$ cat src/rtl/fetch_unit.sv
`default_nettype none
// ============================================================================
//  Module   : fetch_unit
//  Purpose  : Instruction-fetch stage. Holds the PC, requests words from
//             instruction memory, parks a returned word in a one-entry skid
//             buffer while ID is stalled, and loads the IF/ID register.
//             Redirects from ID never flush the word in flight (delay slot);
//             a redirect that arrives with no word delivered is remembered
//             in a pending register until the next delivery.
//  Ports    : clk, reset_n          - clock, async active-low reset
//             stall                 - ID does not consume IF/ID this cycle
//             npc_sel, npc_target   - redirect request / target from ID
//             imem_req, imem_addr   - fetch request / address (= PC)
//             imem_ready, imem_rdata- memory response
//             id_valid, id_instr,
//             id_pc, id_pc4         - IF/ID register
//             fetch_busy            - waiting on memory in FETCH
//  Revision : 1.0 - initial release
// ============================================================================
module fetch_unit #(
    parameter logic [31:0] PC_RESET = 32'h0000_3000
) (
    input  logic        clk,
    input  logic        reset_n,
    input  logic        stall,
    input  logic        npc_sel,
    input  logic [31:0] npc_target,
    output logic        imem_req,
    output logic [31:0] imem_addr,
    input  logic        imem_ready,
    input  logic [31:0] imem_rdata,
    output logic        id_valid,
    output logic [31:0] id_instr,
    output logic [31:0] id_pc,
    output logic [31:0] id_pc4,
    output logic        fetch_busy
);

    typedef enum logic [0:0] {
        FETCH = 1'b0,
        HELD  = 1'b1
    } state_t;

    state_t      state;
    logic [31:0] pc;
    logic        pend_valid;
    logic [31:0] pend_target;
    logic [31:0] skid_instr;
    logic [31:0] skid_pc;

    logic        redirect;
    logic        deliver;
    logic [31:0] deliver_instr;
    logic [31:0] deliver_pc;
    logic [31:0] target_aligned;
    logic [31:0] next_pc;

    // Redirects are only accepted while ID is actually advancing.
    assign redirect       = npc_sel && !stall;
    assign target_aligned = {npc_target[31:2], 2'b00};

    // A word reaches IF/ID either straight from memory or from the skid buffer.
    assign deliver       = !stall && ((state == HELD) || imem_ready);
    assign deliver_instr = (state == HELD) ? skid_instr : imem_rdata;
    assign deliver_pc    = (state == HELD) ? skid_pc    : pc;

    assign next_pc = redirect   ? target_aligned :
                     pend_valid ? pend_target    :
                                  pc + 32'd4;

    assign imem_addr  = pc;
    assign fetch_busy = (state == FETCH) && !imem_ready;

    always_ff @(posedge clk or negedge reset_n) begin
        if (!reset_n) begin
            state       <= FETCH;
            imem_req    <= 1'b1;
            pc          <= PC_RESET;
            pend_valid  <= 1'b0;
            pend_target <= 32'd0;
            skid_instr  <= 32'd0;
            skid_pc     <= 32'd0;
            id_valid    <= 1'b0;
            id_instr    <= 32'd0;
            id_pc       <= 32'd0;
            id_pc4      <= 32'd0;
        end else begin
            if (deliver) begin
                id_valid   <= 1'b1;
                id_instr   <= deliver_instr;
                id_pc      <= deliver_pc;
                id_pc4     <= deliver_pc + 32'd4;
                pc         <= next_pc;
                pend_valid <= 1'b0;
                state      <= FETCH;
                imem_req   <= 1'b1;
            end else if (!stall) begin
                // Nothing to hand over: insert a bubble, keep the payload.
                id_valid <= 1'b0;
                if (npc_sel) begin
                    pend_valid  <= 1'b1;
                    pend_target <= target_aligned;
                end
            end else if ((state == FETCH) && imem_ready) begin
                // ID is holding: park the returned word and stop requesting.
                skid_instr <= imem_rdata;
                skid_pc    <= pc;
                state      <= HELD;
                imem_req   <= 1'b0;
            end
        end
    end

endmodule
`default_nettype wire

$ cat config.mk
export PLATFORM = asap7
export DESIGN_NAME = fetch_unit
export DESIGN_NICKNAME = d
export VERILOG_FILES = /design/src/rtl/fetch_unit.sv
export SDC_FILE = /design/constraint.sdc
export NUM_CORES = 1
export LEC_CHECK = 0
export BUFFER_PORTS_ARGS = -buffer_cell BUFx2_ASAP7_75t_R
export CAP_MARGIN = 10
export CORE_UTILIZATION = 59
export CORNER = TC
export CTS_BUF_LIST = BUFx4_ASAP7_75t_R
export DETAILED_ROUTE_END_ITERATION = 8
export HOLD_SLACK_MARGIN = 8.0
export PLACE_DENSITY_LB_ADDON = 0.05
export SLEW_MARGIN = 20
export SYNTH_ARGS = -nofsm -noshare
export SYNTH_HDL_FRONTEND = slang
export SYNTH_SLANG_ARGS = --single-unit
$ cat constraint.sdc
# times in ps, capacitances in fF
create_clock -name clk -period 400 [get_ports clk]
set_input_delay 20 -clock clk [delete_from_list [all_inputs] [get_ports clk]]
set_output_delay 20 -clock clk [all_outputs]
set_load 0.5 [all_outputs]
After elaboration in Yosys (flattened, before gate mapping). Cells that the tools add are included.

Output and inout bits: 131. Bits in registers: 226. Word-level logic and storage cells: 46.

Reductions and logical operators: 14. Equality and inequality tests: 1. Mux-type cells: 15. Add/subtract/negate cells: 2. Bitwise logic cells: 3.

Operators with widths (count): $mux W32 (4); $add A32 B3 Y32 const B (2); $mux W1 (11); $reduce_and A3 Y1 (2); $reduce_bool A2 Y1 (3); $logic_and A1 B1 Y1 (4); $reduce_and A2 Y1 (2); $not A1 Y1 (3); $logic_not A1 Y1 (2); $ne A2 B1 Y1 const B (1); $logic_or A1 B1 Y1 (1).

Depth between registers and ports, before layout. Gate-level depths: netlist (run 1).

Depth after elaboration: 5. Depth in mapped cells: 9. Gate-level depth less buffers: 6.

Least setup slack after synthesis (run 1). OpenSTA, ideal clock, no wires.

Kind: reg-to-reg. Start: register state. End: register id_instr[10]. Slack: 44.1 ps. Library setup time: 25.8 ps. Period minus slack after synthesis: 355.9 ps. Arrival time: 330.1 ps. Stages on the path, launching flop included: 10. Cells stage by stage: DFFASRHQNx1 BUFx3 BUFx3 BUFx3 BUFx3 BUFx2 BUFx2 NAND2x1 OA211x2 AOI21x1.

Cells in the longest elaborated chain, start to end: 2. Elaborated cells on any way between the ends: 3. Classes of those cells: 1 x mux; 2 x reduce/logical.

Ends and longest elaborated chain: start, declared (line 44) `state_t state;`; start signal, assigned (line 76) `state <= FETCH;`; start signal, assigned (line 95) `state <= FETCH;`; start signal, assigned (line 108) `state <= HELD;`; $logic_or A1 B1 Y1 (line 63) `assign deliver = !stall && ((state == HELD) || imem_ready);`; $logic_and A1 B1 Y1 (line 63); end signal, assigned (line 90) `id_instr <= deliver_instr;`; end, declared (line 33) `output logic [31:0] id_instr,`.

Several ways; a longest one is shown, not always the timed one. A chain may end at the register's enable or synchronous reset.

Worst setup path in the final report (run 1).
Start: register state. End: register id_pc4[30].

Cells in the longest elaborated chain, start to end: 2. Elaborated cells on any way between the ends: 4. Classes of those cells: 1 x add/sub; 1 x mux; 2 x reduce/logical.

Ends and longest elaborated chain: $mux W32 / $logic_or A1 B1 Y1 (equally long branches) (line 65, 63); $add A32 B3 Y32 / $logic_and A1 B1 Y1 (equally long branches) (line 92, 63); end signal, assigned (line 92) `id_pc4 <= deliver_pc + 32'd4;`; end, declared (line 35) `output logic [31:0] id_pc4,`.

Several ways; a longest one is shown, not always the timed one.

==> results of run 1 <==
-- power groups by stage --
| stage | clock, uW | combinational (uW) | sequential (uW) |
|---|---|---|---|
| 2_1_floorplan | 0 | 495 | 868 |
| 4_1_cts | 474 | 740 | 880 |
| 6_report | 471 | 745 | 883 |
| 3_3_place_gp | 0 | 658 | 890 |
| 5_1_grt | 499 | 784 | 890 |
| 3_5_place_dp | 0 | 667 | 893 |
-- registers in the layout, indices dropped and copies added, names as in the netlist --
register and flops:
id_pc 30, skid_pc 30, state 1, id_instr 32
id_pc4 30, skid_instr 32, pend_valid 1, imem_req 1
imem_addr 30, id_valid 1, pend_target 30
-- cell usage after synthesis, drive strengths merged (8+ instances only) --
cell type,count
AND2,46
AND3,14
AND4,11
AO21,146
AO22,8
AO221,11
AOI21,52
AOI22,12
AOI221,9
BUF,87
DFFASRHQN,218
INV,173
NAND2,94
NOR2,93
OA21,74
OA211,44
OAI21,14
OR2,13
OR3,27
OR4,20
-- stage by stage --
step | worst slack, ps | utilization | std cells
after floorplan | 44.1 | - | 1431
after global placement | 23.2 | 0.692 | 1705
after detailed placement | 20.6 | 0.692 | 1705
after CTS | 17.2 | 0.780 | 2029
after global routing | 4.44 | 0.780 | 2029
final | 14.6 | 0.780 | 2029
-- final cells by class --
| class | instances | area [um^2] |
|---|---|---|
| Tap cell | 124 | 3.62 |
| Sequential cell | 218 | 82.6 |
| Timing Repair Buffer | 503 | 38.3 |
| Fill cell | 1356 | 62.5 |
| Clock inverter | 2 | 0.117 |
| Tie cell | 224 | 9.80 |
| Multi-Input combinational cell | 729 | 74.5 |
| Clock buffer | 56 | 5.72 |
| Inverter | 173 | 7.58 |
-- layer usage --
layer,global-route usage,up-vias
M1,-,5176
M2,0.316,7477
M3,0.256,1046
M4,0.0329,174
M5,0.0333,0
M6,0,0
M7,0,-
-- worst min-delay path by stage --
stage,depth (start not counted),end,slack (ps),startpoint
after floorplan,0,imem_addr[12]$_DFFE_PN1P_,-7,reset_n
after global placement,2,imem_req$_DFFE_PN1P_,46,stall
after detailed placement,2,pend_target[26]$_DFFE_PN0P_,46,npc_target[26]
after CTS,6,imem_addr[12]$_DFFE_PN1P_,8,reset_n
after global routing,6,imem_addr[30]$_DFFE_PN0P_,12,npc_target[30]
final,6,imem_addr[12]$_DFFE_PN1P_,14,reset_n
-- cells by family after synthesis --
kind of cell    count (synthesis)
buf+inv                       260
simple gates                  328
flops                         218
xor+xnor                        7
compound gates                394
other cells                     2
-- worst max-delay path: stages (launching register included) --
cell and delay [ps]:
DFFASRHQNx1 79, BUFx6f 36, BUFx6f 26, AND2x2 23, AO21x1 28, OR3x1 37
OR3x2 60, OR5x1 49, OA211x2 36
-- timing repair --
action                                 in CTS  in global routing
setup buffers                               0                  0
hold buffers                              266                  0
endpoints found under the hold margin     249                  0
==> results.tsv, run 1 <==
metric	value	unit
power_density	9440	nW/um^2
synth-simple-area-share	0.174	
core-area	285	um^2
synthAdderAreaFrac	0	
drt-initial-drc-count	373	
io_buffers	191	
crit_start	state$_DFFE_PN0P_	
routed_wl	3900	um
hold_ws	14.4	ps
vias	13873	
tritoncts	done	
r2r_cells	8	
clock_latency	92	ps
yosys_warnings	1	
p_leak	0.146	uW
ys_top_cells_by_area	DFFASRHQNx1, AO21x1, NAND2x1	
post-route-min-period	385	ps
start_util	0.602	
intPower	1410	uW
drc	0	
dieArea	363	um^2
tightest_slew	221	ps
crit_fanout	18	
place_area	197	um^2
synth_area_per_cell	0.142	um^2
root_buffer	BUFx4	
clockBufferDepth	3	
max_slew_margin	0.310	
design_area	222	um^2
finalPower	2100	uW
vias_per_cell	6.84	
endpoint	id_pc4[30]$_DFFE_PN0P_	
final_common_cell	BUFx2	
drive_above_1_share	0.402	
synth_top_area_frac	0.482	
wl_per_cell	1.92	um
synthArstFlopShare	1.00	
grt_pass1_vias	12629	
die_w	19.0	um
setup_tns	0	ps
p_switching	691	uW
nets	1957	
netlist_instances	1209	
arrival	470	ps
grt-ovfl-total	0	
io_pins	200	
htree_levels	2	
grt_max_degree	119	
dr.pass1.iters	4	
r2r_slack	15	ps
hold_violations	0	
synth_area_leader_cell	DFFASRHQNx1	
clock_skew	5.19	ps
seqPwrFrac	0.421	
p_clk_frac	0.224	
endpoint_kind	flip-flop	
drv_slew	0	
synth_comb_area_leader	compound AO/OA/AOI/OAI gates	
r2r-start	state$_DFFE_PN0P_	
maxCapViolations	0	
crit_type	reg2reg	
ys_seq_area_frac	0.482	
timing.rr.end	id_pc4[30]$_DFFE_PN0P_	
route.top_layer_used	M5	
layout_common_cells	BUFx2, DFFASRHQNx1, TIEHIx1	
antenna_cells	0	
switching_share	0.329	
dp_hpwl	2520	um
comb_power_share	0.355	
rsz0062_at_grt	no	
cts_buffers	39	
setup_viol	0	
m4_length	498	um
die_h	19.0	um
fp-row-count	62	
cp_data_required_time	485	ps
gr-usage-all-layers	0.130	
ys_ff_latch	218	
synth_area	171	um^2
grt_first_pass_wirelength	6250	um
syn_to_final_growth	29.6	%
synth_compound_area_frac	0.254	
synth_xor_area_frac	0.00655	
outcome	complete, no violations	
fmax	2590	MHz
start_kind	flip-flop	
gp_congestion	0.549	
wl_m2	1370	um
hold_class	in2async	
cts.clk_slew.worst_paths	18	ps
numClockSinks	218	
vdd_drop_max	3.57	mV
ant_nets	0	
synth-main-ff-cell	DFFASRHQNx1	
post-route-period-util	0.963	
yosysUniqueCellTypes	42	
routed-wl-m3	1880	um
No activity file was read; power rests on OpenSTA's default activity.
==> run 2, diff against run 1 <==
clock period = 440 ps   (was 400 ps; I/O delays follow)
==> run 2 against run 1 <==
Against the previous run:
- critical path depth decreased by 2
- register-to-register slack improved by 18 ps
- hold slack got worse by 4.2 ps
- sequential share of layout area increased by 0.19 points
- clock skew increased by 1.3 ps
- largest power group unchanged
- critical path type unchanged
- critical endpoint is now id_pc4[24]$_DFFE_PN0P_
- maximum frequency decreased by 5.3%
==> results.tsv, run 2 (synthesis gave the netlist of run 1 again) <==
metric	value	unit	change
crit_type	reg2reg		
syn_to_final_growth	29.0	%	
grt_max_degree	89		-25%
dieArea	363	um^2	unchanged
finalPower	1930	uW	-8.1%
fill_cells	1368		+0.88%
drv_slew	0		unchanged
post-route-period-util	0.925		-0.0381
gp_congestion	0.571		+4.0%
r2r_cells	6		-2
cts.clk_slew.worst_paths	17	ps	about the same
cp_slowest_cell	DFFASRHQNx1		
numClockSinks	218		unchanged
vdd_drop_max	3.66	mV	+2.4%
setup_tns	0	ps	unchanged
fin_cells	2015		-0.69%
endpoint_kind	flip-flop		
design_area	221	um^2	-0.50%
ant_nets	0		unchanged
fmax	2460	MHz	-5.3%
cts_buffers	39		unchanged
drc	0		unchanged
io_buffers	191		unchanged
p_leak	0.145	uW	-1.1%
die_h	19.0	um	unchanged
crit_fanout	72		+54
die_w	19.0	um	unchanged
drt-initial-drc-count	349		-6.4%
max_slew_margin	0.396		+0.0864
grt_pass1_vias	12722		+0.74%
dr.pass1.iters	5		+1
power_density	8730	nW/um^2	-7.6%
start_util	0.602		unchanged
maxCapViolations	0		unchanged
root_buffer	BUFx4		
hold_ws	10.2	ps	-4.21 ps
drive_above_1_share	0.397		-0.00443
io_pins	200		unchanged
dp_hpwl	2480	um	-1.6%
vias	13891		+0.13%
tritoncts	done		
clockBufferDepth	3		unchanged
arrival	477	ps	+7 ps
hold_class	in2async		
gr-usage-all-layers	0.129		-0.000259
rsz0062_at_grt	no		
fp-row-count	62		unchanged
critical_path_depth	6		-2
path_buf_inv	2		unchanged
hold_violations	0		unchanged
layout_common_cells	BUFx2, DFFASRHQNx1, TIEHIx1		
clock_skew	6.53	ps	+1.34 ps
grt_first_pass_wirelength	6210	um	-0.62%
path_delay_family	compound AO/OA/AOI/OAI gates		
clock_latency	94	ps	+2 ps
post-route-min-period	407	ps	+21.8 ps
antenna_cells	0		unchanged
vias_per_cell	6.89		+0.83%
largest_registers	id_instr (32), skid_instr (32)		
cp_slowest_stage_delay	89	ps	+11 ps
final_common_cell	BUFx2		
routed_wl	3870	um	-0.82%
cp_data_required_time	510	ps	+25 ps
path_cells	BUFx6f > AND2x2 > NOR2x1 > BUFx10 > OA211x2 > AOI211x1		
place_area	195	um^2	-0.84%
grt-ovfl-total	0		unchanged
tightest_slew	193	ps	-27.7 ps
nets	1935		-1.1%
setup_viol	0		unchanged
htree_levels	2		unchanged
start_kind	flip-flop		
core-area	285	um^2	unchanged
cts_setup_buffers	0		unchanged
dp_cells	1686		-1.1%
outcome	complete, no violations		
wl_per_cell	1.92	um	-0.13%
[run 2: cell types whose count changed in the layout (fill, tap and decap cells not counted)]
cell   before  now
BUFx4      56   63
BUFx3      35   16
BUFx2     455  452
INVx2       3    4
[run 2: layout make-up]
cell class | count | area [um^2] | share of cell area
clock buffers | 63 | 6.43 | 0.0291
tie cells | 224 | 9.80 | 0.0443
repair buffers | 481 | 36.4 | 0.165
inverters | 173 | 7.58 | 0.0343
well taps | 124 | 3.62 | 0.0164
clock inverters | 3 | 0.175 | 0.000791
flip-flops and latches | 218 | 82.6 | 0.374
multi-input cells | 729 | 74.5 | 0.337
[run 2: worst register-to-register path, stage by stage (launching register included)]
cell,delay (ps)
DFFASRHQNx1,89
BUFx6f,47
AND2x2,51
NOR2x1,20
BUFx10,34
OA211x2,127
AOI211x1,17
[run 2: per-layer routing]
metal | wire length (um) | vias to the layer above | GRT usage
M2 | 1340 | 7496 | 0.311
M5 | 137 | 0 | 0.0325
M4 | 515 | 168 | 0.0347
M6 | 0 | 0 | 0
M7 | 0 | - | 0
M1 | - | 5140 | -
M3 | 1880 | 1087 | 0.259
[run 2: report_power, final]
part	total (uW)	switching, uW	internal, uW
Combinational	659	307	352
Sequential	807	115	692
Clock	463	209	254
[run 2: stage by stage]
step           utilization  worst slack, ps
2_1_floorplan            -             84.1
3_3_place_gp         0.686             51.7
3_5_place_dp         0.686             48.9
4_1_cts              0.776             43.8
5_1_grt              0.777             30.0
6_report             0.777             32.9
[run 2: final timing paths]
| path | startpoint | end | slack (ps) |
|---|---|---|---|
| max | state$_DFFE_PN0P_ | id_pc4[24]$_DFFE_PN0P_ | 33 |
| min | reset_n | id_pc[9]$_DFFE_PN0P_ | 10 |
| max reg2reg | state$_DFFE_PN0P_ | id_pc4[24]$_DFFE_PN0P_ | 33 |
| min reg2reg | id_pc[2]$_DFFE_PN0P_ | id_pc[2]$_DFFE_PN0P_ | 57 |
| max in group asynchronous | reset_n | imem_req$_DFFE_PN1P_ | 310 |
| min in group clk | imem_ready | state$_DFFE_PN0P_ | 17 |
[run 2: repair_timing]
item / in CTS / in global routing
hold buffers: 262 / 1
endpoints found under the setup margin: 0 / 0
endpoints found under the hold margin: 216 / 20
==> run 3, diff against run 2 <==
MAX_ROUTING_LAYER = M5   (was default)
==> run 3 against run 2 <==
Against the previous run:
- sequential power is essentially flat
- clock power grew 4.8%
- routed wire length grew 0.85%
- maximum frequency grew 0.51%
- largest cell class unchanged
- largest power group unchanged
- highest routed layer unchanged
==> results.tsv, run 3 (synthesis gave the netlist of run 1 again) <==
metric	value	unit	change
dp_hpwl	2520	um	+1.5%
crit_fanout	72		unchanged
finalPower	1950	uW	+1.2%
antenna_cells	0		unchanged
rsz0062_at_grt	no		
outcome	complete, no violations		
setup_tns	0	ps	unchanged
io_buffers	191		unchanged
tritoncts	done		
fill_cells	1408		+2.9%
start_kind	flip-flop		
max_slew_margin	0.469		+0.0722
grt_max_degree	79		-11%
fp-row-count	62		unchanged
wl_per_cell	1.93	um	+0.45%
setup_viol	0		unchanged
numClockSinks	218		unchanged
grt_first_pass_wirelength	6270	um	+0.98%
cp_data_required_time	512	ps	+2 ps
p_leak	0.145	uW	+0.41%
cp_slowest_stage_delay	91	ps	+2 ps
syn_to_final_growth	29.3	%	
maxCapViolations	0		unchanged
pre_cts_slack	49.0	ps	+0.119 ps
comb_power_share	0.338		-0.004
gr-usage-all-layers	0.169		+0.0402
drv_slew	0		unchanged
layout_common_cells	BUFx2, DFFASRHQNx1, TIEHIx1		
cts_setup_buffers	0		unchanged
io_pins	200		unchanged
core-area	285	um^2	unchanged
drc	0		unchanged
grt-ovfl-total	0		unchanged
setup_slack	34.9	ps	+2.07 ps
dieArea	363	um^2	unchanged
clock_latency	94	ps	about the same
p_switching	640	uW	+1.5%
vdd_drop_max	3.39	mV	-7.5%
crit_type	reg2reg		
clock_skew	7.01	ps	+0.482 ps
drive_above_1_share	0.400		+0.00254
multi_input_area	74.5	um^2	unchanged
gp_congestion	0.630		+10%
die_w	19.0	um	unchanged
root_buffer	BUFx4		
final_common_cell	BUFx2		
power_density	8800	nW/um^2	+0.89%
seqPwrFrac	0.414		-0.004
tightest_slew	170	ps	-23.1 ps
arrival	477	ps	about the same
htree_levels	2		unchanged
switching_share	0.328		+0.00102
cts_hold_buffers	264		+0.76%
finish.utilization	0.779		+0.00205
nets	1938		+0.16%
p_clk_frac	0.249		+0.009
drt-initial-drc-count	414		+19%
cp_slowest_cell	DFFASRHQNx1		
grt_pass1_vias	12781		+0.46%
post-route-period-util	0.921		-0.00470
vias_per_cell	6.86		-0.45%
path_cells	BUFx6f > AND2x2 > NOR2x1 > BUFx10 > OA211x2 > AOI211x1		
dr.pass1.iters	4		-1
fin_cells	2023		+0.40%
dp_cells	1687		+0.059%
routed_wl	3900	um	+0.85%
post-route-min-period	405	ps	-2.07 ps
endpoint_kind	flip-flop		
cts_buffers	40		+2.6%
cts.clk_slew.worst_paths	17	ps	about the same
clockBufferDepth	3		unchanged
fmax	2470	MHz	+0.51%
largest_registers	id_instr (32), skid_instr (32)		
hold_violations	0		unchanged
vias	13883		-0.058%
hold_class	in2async		
intPower	1310	uW	+1.0%
die_h	19.0	um	unchanged
seq_area	82.6	um^2	unchanged
ant_nets	0		unchanged
start_util	0.602		unchanged
==> run 3: cell types whose count changed in the layout (fill, tap and decap cells not counted) <==
cell	change
BUFx10	-1
BUFx2	+1
BUFx6f	+1
INVx2	+3
BUFx4	+3
BUFx3	+1
==> run 3: cell type report <==
cell class / count / area share
Sequential cell: 218 / 0.373
Multi-Input combinational cell: 729 / 0.336
Timing Repair Buffer: 483 / 0.165
Tie cell: 224 / 0.0442
Inverter: 173 / 0.0342
Clock buffer: 66 / 0.0304
Tap cell: 124 / 0.0163
Clock inverter: 6 / 0.00158
==> run 3: worst paths after layout <==
| check | from | end | slack [ps] | cells past startpoint |
|---|---|---|---|---|
| max | state$_DFFE_PN0P_ | id_pc4[24]$_DFFE_PN0P_ | 35 | 6 |
| min | reset_n | id_instr[9]$_DFFE_PN0P_ | 14 | 6 |
| max in group asynchronous | reset_n | imem_addr[13]$_DFFE_PN1P_ | 340 | 6 |
| min in group clk | imem_ready | id_valid$_DFFE_PN0P_ | 15 | 5 |
| min reg2reg | id_pc[2]$_DFFE_PN0P_ | id_pc[2]$_DFFE_PN0P_ | 57 | 1 |
| max reg2reg | state$_DFFE_PN0P_ | id_pc4[24]$_DFFE_PN0P_ | 35 | 6 |
==> run 3: metal layers <==
metal  global-route usage  up-vias  wire length (um)
M7                      -        -                 0
M6                      -        0                 0
M5                 0.0331        0               143
M4                 0.0311      166               485
M3                  0.256     1103              1880
M2                  0.319     7463              1390
M1                      -     5151                 -
==> run 3: worst max-delay path: cells and delay by family (launching register included) <==
kind | cells | cell delay [ps]
and+or+nand+nor | 2 | 63
AOI/OAI and AO/OA | 2 | 96
buffers and inverters | 2 | 84
DFF | 1 | 91
==> run 3: power groups by stage <==
stage	combinational (uW)	clock [uW]	sequential [uW]
2_1_floorplan	450	0	789
3_3_place_gp	582	0	814
3_5_place_dp	589	0	818
4_1_cts	655	487	805
5_1_grt	694	509	815
6_report	659	485	808
==> run 3: per-stage QoR <==
stage / cell area (um^2) / hold WS, ps
5_1_grt: 222 / 9.75
6_report: 222 / 13.8
4_1_cts: 222 / 11.4
3_3_place_gp: 195 / 42.5
2_1_floorplan: 181 / -4.67
3_5_place_dp: 195 / 43.5
